**src/rtl/alu_reservation_station_if.sv**
```systemverilog
// Shared types for the ALU reservation station and the interface bundling its
// dispatch, CDB snoop and issue connections.
package alu_rs_pkg;
    localparam int PREG_W = 6;
    localparam int ROB_W  = 6;

    typedef enum logic [1:0] {
        op_b_imm   = 2'd0,
        op_b_reg   = 2'd1,
        op_b_lui   = 2'd2,
        op_b_auipc = 2'd3
    } alu_op_t;

    typedef struct packed {
        alu_op_t             opcode;
        logic [PREG_W-1:0]   ps1_addr;
        logic [PREG_W-1:0]   ps2_addr;
        logic [PREG_W-1:0]   pd_addr;
        logic [ROB_W-1:0]    rob_id;
        logic [31:0]         imm;
    } rs_entry_t;

    typedef struct packed {
        logic                ready;
        logic [PREG_W-1:0]   pr_dest;
    } cdb_t;
endpackage

interface alu_rs_if #(
    parameter int DEPTH     = 8,
    parameter int CDB_PORTS = 2
);
    import alu_rs_pkg::*;

    logic                     dispatch_valid;
    rs_entry_t                dispatch_entry;
    logic                     dispatch_ps1_ready;
    logic                     dispatch_ps2_ready;
    logic                     dispatch_ready;
    cdb_t [CDB_PORTS-1:0]     cdb;
    logic                     issue_valid;
    rs_entry_t                issue_entry;
    logic                     issue_ready;
    logic [PREG_W-1:0]        ps1_addr;
    logic [PREG_W-1:0]        ps2_addr;
    logic [$clog2(DEPTH):0]   occupancy;

    // Reservation-station side.
    modport slave (
        input  dispatch_valid, dispatch_entry, dispatch_ps1_ready, dispatch_ps2_ready,
        input  cdb, issue_ready,
        output dispatch_ready, issue_valid, issue_entry, ps1_addr, ps2_addr, occupancy
    );

    // Dispatch / CDB / ALU side.
    modport master (
        output dispatch_valid, dispatch_entry, dispatch_ps1_ready, dispatch_ps2_ready,
        output cdb, issue_ready,
        input  dispatch_ready, issue_valid, issue_entry, ps1_addr, ps2_addr, occupancy
    );
endinterface

```
**src/rtl/alu_reservation_station.sv**
```systemverilog
// Reservation station for ALU micro-ops: holds dispatched entries, wakes operands
// from the CDB and issues the lowest-index eligible entry each cycle.
module alu_reservation_station
    import alu_rs_pkg::*;
#(
    parameter int DEPTH     = 8,
    parameter int CDB_PORTS = 2
) (
    input  logic    clk,
    input  logic    rst,
    input  logic    flush,
    alu_rs_if.slave bus
);
    localparam int IDX_W = $clog2(DEPTH);
    localparam int OCC_W = IDX_W + 1;

    logic [DEPTH-1:0] r_valid;
    logic [DEPTH-1:0] r_rdy1;
    logic [DEPTH-1:0] r_rdy2;
    rs_entry_t        r_entry [DEPTH];
    logic [OCC_W-1:0] r_occ;

    logic [DEPTH-1:0] w_wake1;
    logic [DEPTH-1:0] w_wake2;
    logic [DEPTH-1:0] w_elig;
    logic [IDX_W-1:0] w_sel;
    logic             w_any_elig;
    logic [IDX_W-1:0] w_free;
    logic             w_disp_wake1;
    logic             w_disp_wake2;
    logic             w_disp_fire;
    logic             w_issue_fire;

    genvar gi;
    generate
        for (gi = 0; gi < DEPTH; gi++) begin : g_entry
            logic w_m1;
            logic w_m2;
            logic w_no_operands;

            always_comb begin
                w_m1 = 1'b0;
                w_m2 = 1'b0;
                for (int p = 0; p < CDB_PORTS; p++) begin
                    if (bus.cdb[p].ready && bus.cdb[p].pr_dest == r_entry[gi].ps1_addr) w_m1 = 1'b1;
                    if (bus.cdb[p].ready && bus.cdb[p].pr_dest == r_entry[gi].ps2_addr) w_m2 = 1'b1;
                end
            end

            assign w_no_operands = (r_entry[gi].opcode == op_b_lui) || (r_entry[gi].opcode == op_b_auipc);
            assign w_wake1[gi]   = w_m1;
            assign w_wake2[gi]   = w_m2;
            // Eligibility looks only at registered ready bits, so a wakeup takes effect next cycle.
            assign w_elig[gi]    = r_valid[gi] &
                                   (w_no_operands |
                                    (r_rdy1[gi] & ((r_entry[gi].opcode == op_b_imm) | r_rdy2[gi])));
        end
    endgenerate

    always_comb begin
        w_disp_wake1 = 1'b0;
        w_disp_wake2 = 1'b0;
        for (int p = 0; p < CDB_PORTS; p++) begin
            if (bus.cdb[p].ready && bus.cdb[p].pr_dest == bus.dispatch_entry.ps1_addr) w_disp_wake1 = 1'b1;
            if (bus.cdb[p].ready && bus.cdb[p].pr_dest == bus.dispatch_entry.ps2_addr) w_disp_wake2 = 1'b1;
        end
    end

    // Lowest-index eligible entry and lowest-index free entry.
    always_comb begin
        w_sel      = '0;
        w_any_elig = 1'b0;
        w_free     = '0;
        for (int i = DEPTH - 1; i >= 0; i--) begin
            if (w_elig[i]) begin
                w_sel      = IDX_W'(i);
                w_any_elig = 1'b1;
            end
            if (!r_valid[i]) w_free = IDX_W'(i);
        end
    end

    assign bus.dispatch_ready = (r_occ < OCC_W'(DEPTH));
    assign w_disp_fire        = bus.dispatch_valid & bus.dispatch_ready & ~flush;
    assign bus.issue_valid    = w_any_elig & ~flush;
    assign w_issue_fire       = bus.issue_valid & bus.issue_ready;
    assign bus.issue_entry    = r_entry[w_sel];
    assign bus.ps1_addr       = bus.issue_entry.ps1_addr;
    assign bus.ps2_addr       = bus.issue_entry.ps2_addr;
    assign bus.occupancy      = r_occ;

    always_ff @(posedge clk) begin
        if (rst || flush) begin
            r_valid <= '0;
            r_occ   <= '0;
        end else begin
            for (int i = 0; i < DEPTH; i++) begin
                if (w_issue_fire && w_sel == IDX_W'(i)) r_valid[i] <= 1'b0;
                if (w_disp_fire && w_free == IDX_W'(i)) r_valid[i] <= 1'b1;
            end
            r_occ <= r_occ + OCC_W'(w_disp_fire) - OCC_W'(w_issue_fire);
        end
    end

    // Payload and ready bits carry no reset; they are only meaningful under r_valid.
    always_ff @(posedge clk) begin
        for (int i = 0; i < DEPTH; i++) begin
            if (w_disp_fire && w_free == IDX_W'(i)) begin
                r_entry[i] <= bus.dispatch_entry;
                r_rdy1[i]  <= bus.dispatch_ps1_ready | w_disp_wake1;
                r_rdy2[i]  <= bus.dispatch_ps2_ready | w_disp_wake2;
            end else begin
                r_rdy1[i]  <= r_rdy1[i] | w_wake1[i];
                r_rdy2[i]  <= r_rdy2[i] | w_wake2[i];
            end
        end
    end
endmodule

```
**src/flat_wrapper.sv**
```systemverilog
// flat-port wrapper written by rule: the top's interface ports become plain ports
module alu_reservation_station_flat import alu_rs_pkg::*;
#(
    parameter int DEPTH     = 8,
    parameter int CDB_PORTS = 2
)
  (clk, rst, flush, bus_dispatch_valid, bus_dispatch_entry, bus_dispatch_ps1_ready, bus_dispatch_ps2_ready, bus_cdb, bus_issue_ready, bus_dispatch_ready, bus_issue_valid, bus_issue_entry, bus_ps1_addr, bus_ps2_addr, bus_occupancy);
  alu_rs_if #(.DEPTH(DEPTH), .CDB_PORTS(CDB_PORTS)) bus_i ();
  input  logic clk;
  input  logic rst;
  input  logic flush;
  input wire logic [$bits(bus_i.dispatch_valid)-1:0] bus_dispatch_valid;
  input wire logic [$bits(bus_i.dispatch_entry)-1:0] bus_dispatch_entry;
  input wire logic [$bits(bus_i.dispatch_ps1_ready)-1:0] bus_dispatch_ps1_ready;
  input wire logic [$bits(bus_i.dispatch_ps2_ready)-1:0] bus_dispatch_ps2_ready;
  input wire logic [$bits(bus_i.cdb)-1:0] bus_cdb;
  input wire logic [$bits(bus_i.issue_ready)-1:0] bus_issue_ready;
  output wire logic [$bits(bus_i.dispatch_ready)-1:0] bus_dispatch_ready;
  output wire logic [$bits(bus_i.issue_valid)-1:0] bus_issue_valid;
  output wire logic [$bits(bus_i.issue_entry)-1:0] bus_issue_entry;
  output wire logic [$bits(bus_i.ps1_addr)-1:0] bus_ps1_addr;
  output wire logic [$bits(bus_i.ps2_addr)-1:0] bus_ps2_addr;
  output wire logic [$bits(bus_i.occupancy)-1:0] bus_occupancy;
  assign bus_i.dispatch_valid = bus_dispatch_valid;
  assign bus_i.dispatch_entry = bus_dispatch_entry;
  assign bus_i.dispatch_ps1_ready = bus_dispatch_ps1_ready;
  assign bus_i.dispatch_ps2_ready = bus_dispatch_ps2_ready;
  assign bus_i.cdb = bus_cdb;
  assign bus_i.issue_ready = bus_issue_ready;
  assign bus_dispatch_ready = bus_i.dispatch_ready;
  assign bus_issue_valid = bus_i.issue_valid;
  assign bus_issue_entry = bus_i.issue_entry;
  assign bus_ps1_addr = bus_i.ps1_addr;
  assign bus_ps2_addr = bus_i.ps2_addr;
  assign bus_occupancy = bus_i.occupancy;
  alu_reservation_station #(.DEPTH(DEPTH), .CDB_PORTS(CDB_PORTS)) u_core (.clk(clk), .rst(rst), .flush(flush), .bus(bus_i));
endmodule
```
**config.mk**
```make
export PLATFORM = ihp-sg13g2
export DESIGN_NAME = alu_reservation_station_flat
export DESIGN_NICKNAME = d
export VERILOG_FILES = /design/src/rtl/alu_reservation_station_if.sv /design/src/rtl/alu_reservation_station.sv /design/src/flat_wrapper.sv
export SDC_FILE = /design/constraint.sdc
export NUM_CORES = 1
export LEC_CHECK = 0
export ABC_CLOCK_PERIOD_IN_PS = 3670
export BUFFER_PORTS_ARGS = -buffer_cell sg13g2_buf_2
export CORE_UTILIZATION = 45
export CTS_CLUSTER_DIAMETER = 200
export DETAILED_ROUTE_END_ITERATION = 8
export PLACE_DENSITY = 0.65
export REMOVE_ABC_BUFFERS = 1
export SYNTH_ARGS = -nofsm -noshare
export SYNTH_HDL_FRONTEND = slang
export SYNTH_SLANG_ARGS = --single-unit
```
**constraint.sdc**
```tcl
create_clock -name clk -period 3.67 [get_ports clk]
set_clock_uncertainty 0.1 [all_clocks]
set_input_delay 0.5505 -clock clk [delete_from_list [all_inputs] [get_ports clk]]
set_output_delay 0.5505 -clock clk [all_outputs]
set_load 0.005 [all_outputs]
```
Word level (Yosys, flattened, before mapping)
Memories as Yosys holds them, arrays and structs flattened. Index checks and enable logic that the tools add are counted.

Add/subtract/negate cells: 2. Multipliers: 0. Div/mod/pow operators: 0. Magnitude comparators: 1. Equal/unequal tests: 66. Shift-type cells: 0. Mux-type cells: 129. Bitwise logic cells: 55. Reduce and logical (&&, ||, !) cells: 86.

Operator list (number): $mux 58 (7); $reduce_or 58->1 (7); $eq 6x6->1 (36); $mux 1 (99); $mux 3 (23); $logic_and 1x1->1 (52); $or 1x1->1 (34); $eq 2x2->1 const B (16); $eq 3x3->1 const B (8); $and 1x1->1 (20); $logic_not 2->1 (8); $reduce_bool 2->1 (8); $eq 3x2->1 const B (4); $logic_or 1x1->1 (9); $eq 3x1->1 const B (2); $logic_not 3->1 (2); $add 4x1->4 (1); $lt 4x4->1 const B (1); $sub 4x1->4 (1); $not 1->1 (1).

Register bits: 28. Bits in latches: 0. RAM bits: 464. Bits in read-only memories: 0. Bits of input ports: 79. Output and inout bits: 76. Word-level logic and storage cells: 351. Memories kept: 1.

Memories: u_core.r_entry (depth 8, bits a word 58, rd ports 9, clocked after Yosys merged registers in 0, write ports 1, line alu_reservation_station.sv:20) `rs_entry_t r_entry [DEPTH];`.

Depth between registers and ports, before layout
Gate-level depths: netlist of run 1.

Depth after elaboration: 20. Mapped depth: 13. Gate-level depth less buffers: 8.

Least setup slack after synthesis of run 1
No wires, ideal clock.

Path kind: flip-flop to output port. Start: register u_core.r_valid[7]. End: output port bus_ps2_addr[5]. Arrival time: 1.354 ns. Required time: 3.019 ns. Path slack: 1.665 ns. Cell stages (with the launch flop): 14. Buffers on the path: 5. Path through: dfrbpq_1 buf_16 o21ai_1 a21o_1 a221oi_1 buf_8 buf_16 buf_16 nand2b_2 o21ai_1 a221oi_1 a22oi_1 o21ai_1 buf_1.

Word-level cells in the longest chain between the ends: 10.

RTL lines: start, declared (line alu_reservation_station.sv:17) `logic [DEPTH-1:0] r_valid;`; start signal, assigned (line alu_reservation_station.sv:94) `r_valid <= '0;`; start signal, assigned by index (line alu_reservation_station.sv:98) `if (w_issue_fire && w_sel == IDX_W'(i)) r_valid[i] <= 1'b0;`; start signal, assigned by index (line alu_reservation_station.sv:99) `if (w_disp_fire && w_free == IDX_W'(i)) r_valid[i] <= 1'b1;`; $and 1x1->1 (line alu_reservation_station.sv:54) `assign w_elig[gi] = r_valid[gi] &`; $mux 3 (8 in series) (line alu_reservation_station.sv:75) `if (w_elig[i]) begin`; $mem_v2 8x58; end, declared (line flat_wrapper.sv:22) `output wire logic [$bits(bus_i.ps2_addr)-1:0] bus_ps2_addr;`.

Every way passes these cells.

Worst setup path after layout of run 1
Start: register u_core.r_valid[7]. End: output port bus_issue_entry[14].

Word-level cells in the longest chain between the ends: 10.

RTL lines: $and 1x1->1 (line alu_reservation_station.sv:54); $mux 3 (8 in series) (line alu_reservation_station.sv:75); $mem_v2 8x58; end, declared (line flat_wrapper.sv:20) `output wire logic [$bits(bus_i.issue_entry)-1:0] bus_issue_entry;`.

Every way passes these cells.

==> results of run 1 <==
state kept, by name, indices dropped and copies added, names as in the netlist:
name and cells:
u_core.r_entry 464, u_core.r_rdy1 8, u_core.r_rdy2 8, u_core.r_valid 8, u_core.bus.occupancy 4
where the power goes:
group	total [uW]	internal [uW]	switching [uW]
Combinational	765	367	398
Clock	4850	3210	1640
Sequential	7600	7450	149
Total	13200	11000	2190
cells in the final DEF, fill, tap and decap left out, types with 4 or more instances in the layout:
cell type	netlist	routed
buf_2	81	180
a21o_1	5	5
nand2_1	131	131
o21ai_1	317	317
nand2b_2	26	26
nor2b_1	10	10
nand2b_1	91	91
nand4_1	38	38
nor2_1	68	68
buf_16	9	81
buf_1	167	220
buf_8	48	8
nand3_1	4	4
buf_4	27	6
a221oi_1	117	117
tiehi	1	492
mux2_1	346	346
inv_1	134	134
dfrbpq_1	492	492
a22oi_1	57	57
xnor2_1	110	110
nor3_1	5	5
a21oi_1	34	34
nor4_1	53	53
xor2_1	110	110
per-stage QoR:
| stage | hold WS [ps] | total power, uW | std cells |
|---|---|---|---|
| after floorplan | 179 | 8040 | 2658 |
| after global placement | 190 | 8400 | 3072 |
| after detailed placement | 194 | 8420 | 3072 |
| after CTS | 202 | 13300 | 3154 |
| after global routing | 214 | 13600 | 3154 |
| final | 200 | 13200 | 3154 |
final timing paths:
path,startpoint,cells past startpoint,endpoint,slack [ps]
worst min register to register,u_core.r_entry[3][40],2,u_core.r_entry[3][40],200
worst min-delay path,u_core.r_entry[3][40],2,u_core.r_entry[3][40],200
worst max register to register,u_core.bus.occupancy[3],7,u_core.r_entry[1][34],1380
worst max-delay path,u_core.r_valid[7],12,bus_issue_entry[14],430
cell type report:
class | count | area, um^2
Clock buffer | 81 | 3670
Clock inverter | 1 | 10.9
Fill cell | 5668 | 49900
Inverter | 135 | 737
Multi-Input combinational cell | 1539 | 19100
Sequential cell | 492 | 24100
Tie cell | 492 | 3570
Timing Repair Buffer | 414 | 3510
critical path, cell delays in order (launching register included):
cell and delay [ps]:
dfrbpq_1 230, o21ai_1 110, a21o_1 150, a221oi_1 400, buf_1 310, buf_1 240
buf_1 230, nand2b_1 100, o21ai_1 70, a221oi_1 120, a22oi_1 120, o21ai_1 80
buf_2 100
per-layer routing:
layer   global-route usage, %  share of wire, %
Metal2                   22.1                49
Metal3                   16.6                48
Metal4                  0.190               3.0
Metal5                      0             0.095
cells by family (layout without fill, tap and decap cells):
family	Yosys count	after routing
mux	346	346
simple gates	440	440
flops	492	492
other cells	1	492
buf+inv	467	631
compound gates	533	533
xor+xnor	220	220
==> run_results.csv, run 1 <==
group,metric,value,unit
status,outcome,"finished with violations",
status,violations,"fanout limit",
synth,synth_most_common_cell,"dfrbpq_1",
sta,maxSlewViolCount,0,
die,core.rowCount,85,
clocking,clk_pin_slew,20,ps
sta,fin_tns_setup,0,ps
sta,fmax,309,MHz
clocking,cts_setup_buffers,0,
drt,wl_metal3,46800,um
sta,period_share,88.2,%
synth,synthXorXnorAreaFrac,6.68,%
clocking,cts_root_buffer,"buf_16",
synth,synth-seq-cells,492,
sta,period_minus_slack,3240,ps
die,floorplan.initialDensity,45.7,%
global_route,first_global_vias,20100,
die,pin_count,155,
die,die_w,361,um
die,die_h,361,um
clocking,cts_hold_buf,0,
drt,num_vias,19100,
worst_setup_path,cp_data_required_time,3020,ps
synth,synth_mux_area_share,13.1,%
synth,synth_simple_gate_area_share,8.31,%
synth,synth_compound_area_share,11.7,%
global_route,grt_usage,9.60,%
synth,synth_comb_area_leader,"multiplexers",
drt,drtIter0Drc,1059,
global_route,grt_max_degree,17,
drt,totalWireLength,97500,um
pwr,vdd_drop_max,3.71,mV
drt,metal2_length,47800,um
synth,ys_seq_area_share,50.4,%
global_route,grt_pass1_wl,148000,um
worst_setup_path,critPathKind,"reg -> out",
die,tap_cells,0,
synth,ys.flop_type,"dfrbpq_1",
clocking,ctsHtreeMaxLevel,4,
sta,relSlewSlack,69.6,%
synth,synth_area_leaders,"dfrbpq_1 (50%), mux2_1 (13%), o21ai_1 (6.0%), a221oi_1 (3.6%), xnor2_1 (3.3%)",
synth,synth_top_area_share,50.4,%
drt,wl_per_cell,30.9,um
cells_and_area,antenna_cells,0,
min_path,hold_path_class,"reg -> reg",
drt,wl_metal4,2910,um
worst_setup_path,critPathMaxFanout,8,
clocking,clk_latency,320,ps
die,die_area,0.130,mm^2
pwr,powerDensity,242,mW/mm^2
synth,post_synth.cell_area_avg,19.1,um^2
sta,drv_fanout,1,
sta,final.setup.worst_slack,432,ps
synth,ys_warn_count,1,
clocking,numCtsBuffers,79,
drt,ant_nets,0,
sta,tightest_slew,761,ps
place,pre_cts_ws,814,ps
sta,grt_setup_unrepaired,"false",
clocking,cts_buffer_depth,3,
drt,vias_per_cell,6.05,
place,hpwlAfterDp,75500,um
cells_and_area,layout-area-overhead-vs-synth,14.4,%
clocking,cts_resized,0,
synth,syn_area,0.0478,mm^2
worst_setup_path,end_kind,"output port",
worst_setup_path,start_kind,"flip-flop",
global_route,overflow,0,
clocking,clkSinkCount,492,
drt,dr.pass1.iters,5,
clocking,tritoncts,"built",
cells_and_area,drive_gt1_share,9.83,%
cells_and_area,fin_util,52.3,%
cells_and_area,fin_area,0.0547,mm^2
die,coreArea,0.105,mm^2
place,placed_area,0.0510,mm^2
synth,ys_types,36,
drt,drc,0,
synth,yosys.area.top_type,"dfrbpq_1",
cells_and_area,final_nets,3232,
pwr,p_leak,3.45,uW
global_route,antenna_found_initial,0,
place,gp_congestion,0.514,
run,drv_cap,0,
synth,synth_top_cells_by_count,"dfrbpq_1 (492), mux2_1 (346), o21ai_1 (317), buf_1 (167), inv_1 (134)",
place,portBuffers,154,
worst_setup_path,cp_data_arrival_time,2590,ps
synth,synthCells,2499,
sta,setup_viol,0,
sta,hold_viol,0,
No activity file was read; power rests on OpenSTA's default activity.
==> run 2, diff against run 1 <==
--- a/config.mk
+++ b/config.mk
@@ -11,6 +11,7 @@
 export CTS_CLUSTER_DIAMETER = 200
 export DETAILED_ROUTE_END_ITERATION = 8
 export PLACE_DENSITY = 0.65
+export RECOVER_POWER = 50
 export REMOVE_ABC_BUFFERS = 1
 export SYNTH_ARGS = -nofsm -noshare
 export SYNTH_HDL_FRONTEND = slang
==> run 2 against run 1 <==
The flow still finishes with violations (fanout limit). Clock power is essentially flat. Core utilization is 0.080 points lower. Cell area fell by 0.15%. Global-route usage did not move. Cell count is the same. Sequential power is essentially flat. Non-clock buffer count did not move.
==> run_results.csv, run 2 (synthesis gave the netlist of run 1 again) <==
group,metric,value,unit
status,outcome,"finished with violations",
status,violations,"fanout limit",
worst_setup_path,max_stage_delay,380,ps
cells_and_area,fin_util,52.2,%
sta,final.setup.worst_slack,444,ps
die,die_w,361,um
drt,drtIter0Drc,1089,
global_route,overflow,0,
clocking,cts_root_buffer,"buf_16",
clocking,cts_buffer_depth,3,
clocking,cts_setup_buffers,0,
clocking,clkSinkCount,492,
sta,maxSlewViolCount,0,
clocking,numCtsBuffers,79,
worst_setup_path,cp_slowest_cell,"a221oi_1",
sta,tightest_slew,757,ps
place,pre_cts_ws,814,ps
clocking,clk_pin_slew,20,ps
die,floorplan.initialDensity,45.7,%
worst_setup_path,crit_end,"bus_issue_entry[14]",
die,coreArea,0.105,mm^2
drt,totalWireLength,97500,um
sta,fin_tns_setup,0,ps
global_route,grt_usage,9.60,%
cells_and_area,final_nets,3232,
pwr,p_sw,2190,uW
place,portBuffers,154,
sta,relSlewSlack,69.8,%
min_path,hold_path_class,"reg -> reg",
worst_setup_path,end_kind,"output port",
worst_setup_path,critPathKind,"reg -> out",
clocking,cts_resized,0,
pwr,p_leak,3.45,uW
clocking,ctsHtreeMaxLevel,4,
pwr,vdd_drop_max,3.70,mV
die,pin_count,155,
run,drv_cap,0,
drt,vias_per_cell,6.04,
drt,dr.pass1.iters,5,
global_route,first_global_vias,20100,
worst_setup_path,r2r_cells,9,
worst_setup_path,rrSetupSlack,1250,ps
pwr,swShare,16.5,%
clocking,cts_hold_buf,0,
pwr,powerDensity,242,mW/mm^2
place,hpwlAfterDp,75500,um
drt,num_vias,19100,
pwr,total_power,13200,uW
cells_and_area,n_fill_cell,5680,
die,die_h,361,um
sta,period_share,87.9,%
cells_and_area,layout-area-overhead-vs-synth,14.2,%
sta,fmax,310,MHz
cells_and_area,drive_gt1_share,9.23,%
cells_and_area,seq_area,0.0241,mm^2
global_route,grt_max_degree,17,
clocking,clk_latency,320,ps
drt,ant_nets,0,
clocking,tritoncts,"built",
cells_and_area,antenna_cells,0,
worst_setup_path,critPathLaunch,"u_core.r_valid[7]",
pwr,power_frac_seq,57.5,%
cells_and_area,largest_register_ffs,464,
cells_and_area,final_cell_mix,"dfrbpq_1 (492), tiehi (492), mux2_1 (346), o21ai_1 (317), buf_1 (238)",
worst_setup_path,critPathMaxFanout,8,
die,tap_cells,0,
worst_setup_path,start_kind,"flip-flop",
global_route,antenna_found_initial,0,
worst_setup_path,cp_data_arrival_time,2580,ps
worst_setup_path,r2r-start,"u_core.r_valid[0]",
die,die_area,0.130,mm^2
sta,setup_viol,0,
sta,hold_viol,0,
cells_and_area,multi_input_area,0.0190,mm^2
cells_and_area,regMostFlops,"u_core.r_entry",
sta,period_minus_slack,3230,ps
worst_setup_path,reg2reg_to,"u_core.r_entry[4][5]",
pwr,p_comb_share,5.8,%
die,core.rowCount,85,
worst_setup_path,cp_data_required_time,3020,ps
drt,wl_per_cell,30.9,um
drt,drc,0,
worst_setup_path,crit_chain,"o21ai_1, a21o_1, a221oi_1, buf_1, buf_1, buf_1, nand2b_1, o21ai_1, a221oi_1, a22oi_1, o21ai_1, buf_2",
sta,drv_fanout,1,
global_route,grt_pass1_wl,148000,um
place,gp_congestion,0.514,
sta,grt_setup_unrepaired,"false",
pwr,clkPwrFrac,36.7,%
pwr,power.internal,11000,uW
==> run 2: changes by cell type in the layout (fill, tap and decap cells not counted) <==
cell / before / now
buf_1: 220 / 238
buf_2: 180 / 166
buf_4: 6 / 4
buf_8: 8 / 6
nor4_1: 53 / 54
nor4_2: 1 / 0
==> run 2: critical path, delay by kind of cell (launching register included) <==
| family | cells | cell delay, ps |
|---|---|---|
| AND/OR/NAND/NOR | 1 | 100 |
| flip-flops | 1 | 230 |
| AO/OA/AOI/OAI | 7 | 1050 |
| buffers and inverters | 4 | 880 |
==> run 2: routing by layer <==
| layer | GRT usage, % | routed length, um |
|---|---|---|
| Metal4 | 0.190 | 2720 |
| Metal5 | 0 | 101 |
| Metal3 | 16.6 | 46800 |
| Metal2 | 22.1 | 47900 |
==> run 2: power groups by stage <==
stage | clock [uW] | combinational (uW) | sequential [uW]
finish | 4850 | 764 | 7600
global route | 5080 | 850 | 7630
CTS | 4890 | 767 | 7600
detailed placement | 0 | 761 | 7660
global placement | 0 | 746 | 7650
floorplan | 0 | 449 | 7590
==> run 2: worst min path at each step <==
stage,from,end,slack [ps],depth (start not counted)
after floorplan,u_core.r_entry[2][0],u_core.r_entry[2][0],180,2
after global placement,u_core.r_entry[2][6],u_core.r_entry[2][6],190,2
final,u_core.r_entry[3][40],u_core.r_entry[3][40],200,2
after CTS,u_core.r_entry[2][28],u_core.r_entry[2][28],200,2
after global routing,u_core.r_entry[2][0],u_core.r_entry[2][0],210,2
after detailed placement,u_core.r_entry[2][28],u_core.r_entry[2][28],190,2
==> run 2: final cells by class <==
type / instances / share of cell area (%)
sequential: 492 / 44.2
timing repair buffer: 414 / 6.29
inverter: 135 / 1.35
tie: 492 / 6.54
clock inverter: 1 / 0.0199
clock buffer: 81 / 6.73
multi-input combinational: 1539 / 34.9
==> run 2: stage by stage <==
step	hold WS, ps	instance area (um^2)	instances
final	200	54600	3154
after global routing	214	54600	3154
after CTS	202	54700	3154
after detailed placement	194	51000	3072
after global placement	190	51000	3072
after floorplan	179	47500	2658
==> run 3, diff against run 2 <==
--- a/config.mk
+++ b/config.mk
@@ -5,9 +5,10 @@
 export SDC_FILE = /design/constraint.sdc
 export NUM_CORES = 1
 export LEC_CHECK = 0
-export ABC_CLOCK_PERIOD_IN_PS = 3670
+export ABC_CLOCK_PERIOD_IN_PS = 3300
 export BUFFER_PORTS_ARGS = -buffer_cell sg13g2_buf_2
 export CORE_UTILIZATION = 45
+export CTS_BUF_LIST = sg13g2_buf_8
 export CTS_CLUSTER_DIAMETER = 200
 export DETAILED_ROUTE_END_ITERATION = 8
 export PLACE_DENSITY = 0.65
==> constraint.sdc (replaced) <==
create_clock -name clk -period 3.3 [get_ports clk]
set_clock_uncertainty 0.1 [all_clocks]
set_input_delay 0.495 -clock clk [delete_from_list [all_inputs] [get_ports clk]]
set_output_delay 0.495 -clock clk [all_outputs]
set_load 0.005 [all_outputs]
==> run 3 against run 2 <==
The flow still finishes with violations (fanout limit). Register-to-register slack lost 650 ps. Clock power shrank 31%. Count of clock-buffer cells in the layout is the same. First-iteration DRC count shrank 8.1%. Via count grew 1.4%. Core utilization shrank 1.8 points. Cell count is essentially flat. Largest power group unchanged.
==> run_results.csv, run 3 (synthesis gave the netlist of run 1 again) <==
group,metric,value,unit
worst_setup_path,end_kind,"output port",
drt,vias_per_cell,6.12,
global_route,grt_max_degree,17,
clocking,clkSinkCount,492,
pwr,vdd_drop_max,9.16,mV
drt,dr.pass1.iters,7,
min_path,whs_endpoint,"u_core.r_entry[3][28]",
cells_and_area,antenna_cells,0,
worst_setup_path,start_kind,"flip-flop",
place,gp_congestion,0.516,
cells_and_area,drive_gt1_share,8.81,%
worst_setup_path,cp_data_arrival_time,2430,ps
place,placed_area,0.0509,mm^2
global_route,grt_usage,9.66,%
clocking,cts_hold_buf,0,
clocking,numCtsBuffers,79,
run,drv_cap,0,
drt,wl_per_cell,31.0,um
worst_setup_path,reg2reg_to,"u_core.r_entry[5][1]",
pwr,power.internal,10500,uW
clocking,clk_pin_slew,30,ps
pwr,clkPwrFrac,26.4,%
cells_and_area,fin_area,0.0527,mm^2
pwr,p_sw,2140,uW
min_path,hold_path_depth,2,
die,die_h,361,um
sta,drv_fanout,1,
drt,ant_nets,0,
clocking,cts_root_buffer,"buf_8",
worst_setup_path,r2r_cells,8,
die,die_area,0.130,mm^2
clocking,ctsHtreeMaxLevel,4,
drt,wl_metal4,3050,um
global_route,overflow,0,
worst_setup_path,rrSetupSlack,600,ps
clocking,tritoncts,"built",
worst_setup_path,r2r-start,"u_core.r_valid[0]",
drt,wl_metal3,47100,um
cells_and_area,largest_register_ffs,464,
cells_and_area,layout-area-overhead-vs-synth,10.4,%
die,die_w,361,um
worst_setup_path,critPathKind,"reg -> out",
place,portBuffers,154,
sta,tightest_slew,745,ps
pwr,swShare,16.9,%
cells_and_area,final_nets,3234,
sta,fmax,331,MHz
sta,setup_viol,0,
die,tap_cells,0,
min_path,hold_start,"u_core.r_entry[3][28]",
sta,period_share,91.6,%
drt,totalWireLength,97900,um
pwr,power_frac_seq,66.8,%
drt,drtIter0Drc,1001,
sta,period_minus_slack,3020,ps
global_route,grt_pass1_wl,148000,um
sta,grt_setup_unrepaired,"false",
drt,num_vias,19300,
clocking,clk_latency,380,ps
global_route,first_global_vias,20300,
pwr,p_comb_share,6.7,%
drt,metal2_length,47600,um
cells_and_area,fin_util,50.4,%
worst_setup_path,cp_data_required_time,2700,ps
min_path,hold_path_class,"reg -> reg",
cells_and_area,regMostFlops,"u_core.r_entry",
die,floorplan.initialDensity,45.7,%
sta,hold_viol,0,
worst_setup_path,critPathLaunch,"u_core.r_entry[4][56]",
die,coreArea,0.105,mm^2
drt,drc,0,
cells_and_area,final_cell_mix,"dfrbpq_1 (492), tiehi (492), mux2_1 (346), o21ai_1 (317), buf_1 (254)",
status,violations,"fanout limit",
sta,relSlewSlack,70.3,%
die,pin_count,155,
place,hpwlAfterDp,76100,um
die,core.rowCount,85,
status,outcome,"finished with violations",
sta,maxSlewViolCount,0,
clocking,cts_buffer_depth,3,
pwr,powerDensity,239,mW/mm^2
global_route,antenna_found_initial,0,
pwr,p_leak,3.49,uW
worst_setup_path,critPathMaxFanout,8,
[run 3: cell types whose count changed in the layout (fill, tap and decap cells not counted), moves of 4 or more]
cell | previous run | this run
buf_1 | 238 | 254
buf_16 | 81 | 0
buf_2 | 166 | 159
buf_4 | 4 | 0
buf_8 | 6 | 84
[run 3: power by group through the flow]
stage          clock (uW)  sequential (uW)  combinational [uW]
2_1_floorplan           0             8440                 499
3_3_place_gp            0             8510                 830
3_5_place_dp            0             8520                 847
4_1_cts              3390             8440                 853
5_1_grt              3600             8460                 944
6_report             3340             8440                 850
[run 3: through the flow]
stage	hold WS, ps	total power [uW]	std cells	setup TNS, ps	worst slack [ps]
6_report	201	12600	3156	0	276
5_1_grt	160	13000	3156	0	7.62
4_1_cts	195	12700	3154	0	1.88
3_5_place_dp	192	9360	3072	0	434
3_3_place_gp	190	9340	3072	0	415
2_1_floorplan	179	8940	2658	-243080	-2490
[run 3: what timing repair did]
| item | in CTS | in global routing |
|---|---|---|
| setup buffers | 0 | 2 |
| endpoints found under the setup margin | 0 | 40 |
| resized for setup | 0 | 4 |
[run 3: worst max path at each step]
stage | to | depth (start not counted)
after floorplan | bus_issue_entry[44] | 8
after global placement | bus_issue_entry[27] | 11
after detailed placement | bus_issue_entry[27] | 11
after CTS | bus_issue_entry[27] | 11
after global routing | bus_issue_entry[32] | 12
final | bus_issue_entry[37] | 9
[run 3: layer usage]
layer | GRT usage [%] | vias to the layer above | part of all wire [%]
Metal1 | - | 9795 | -
Metal2 | 21.7 | 9037 | 49
Metal5 | 0 | - | 0.089
Metal3 | 17.0 | 476 | 48
Metal4 | 0.223 | 14 | 3.1
[run 3: area by class of cell]
type	instances	area, um^2
Clock buffer	81	1910
Clock inverter	1	10.9
Fill cell	5898	51800
Inverter	135	737
Multi-Input combinational cell	1539	19100
Sequential cell	492	24100
Tie cell	492	3570
Timing Repair Buffer	416	3360
[run 3: critical path, stage by stage, from the launching register on]
cell and delay, ps:
dfrbpq_1 200, nor2b_1 170, a21oi_2 120, nor2_2 180, and3_1 250, a21o_1 330, buf_1 300, buf_1 240
o21ai_1 140, buf_2 110
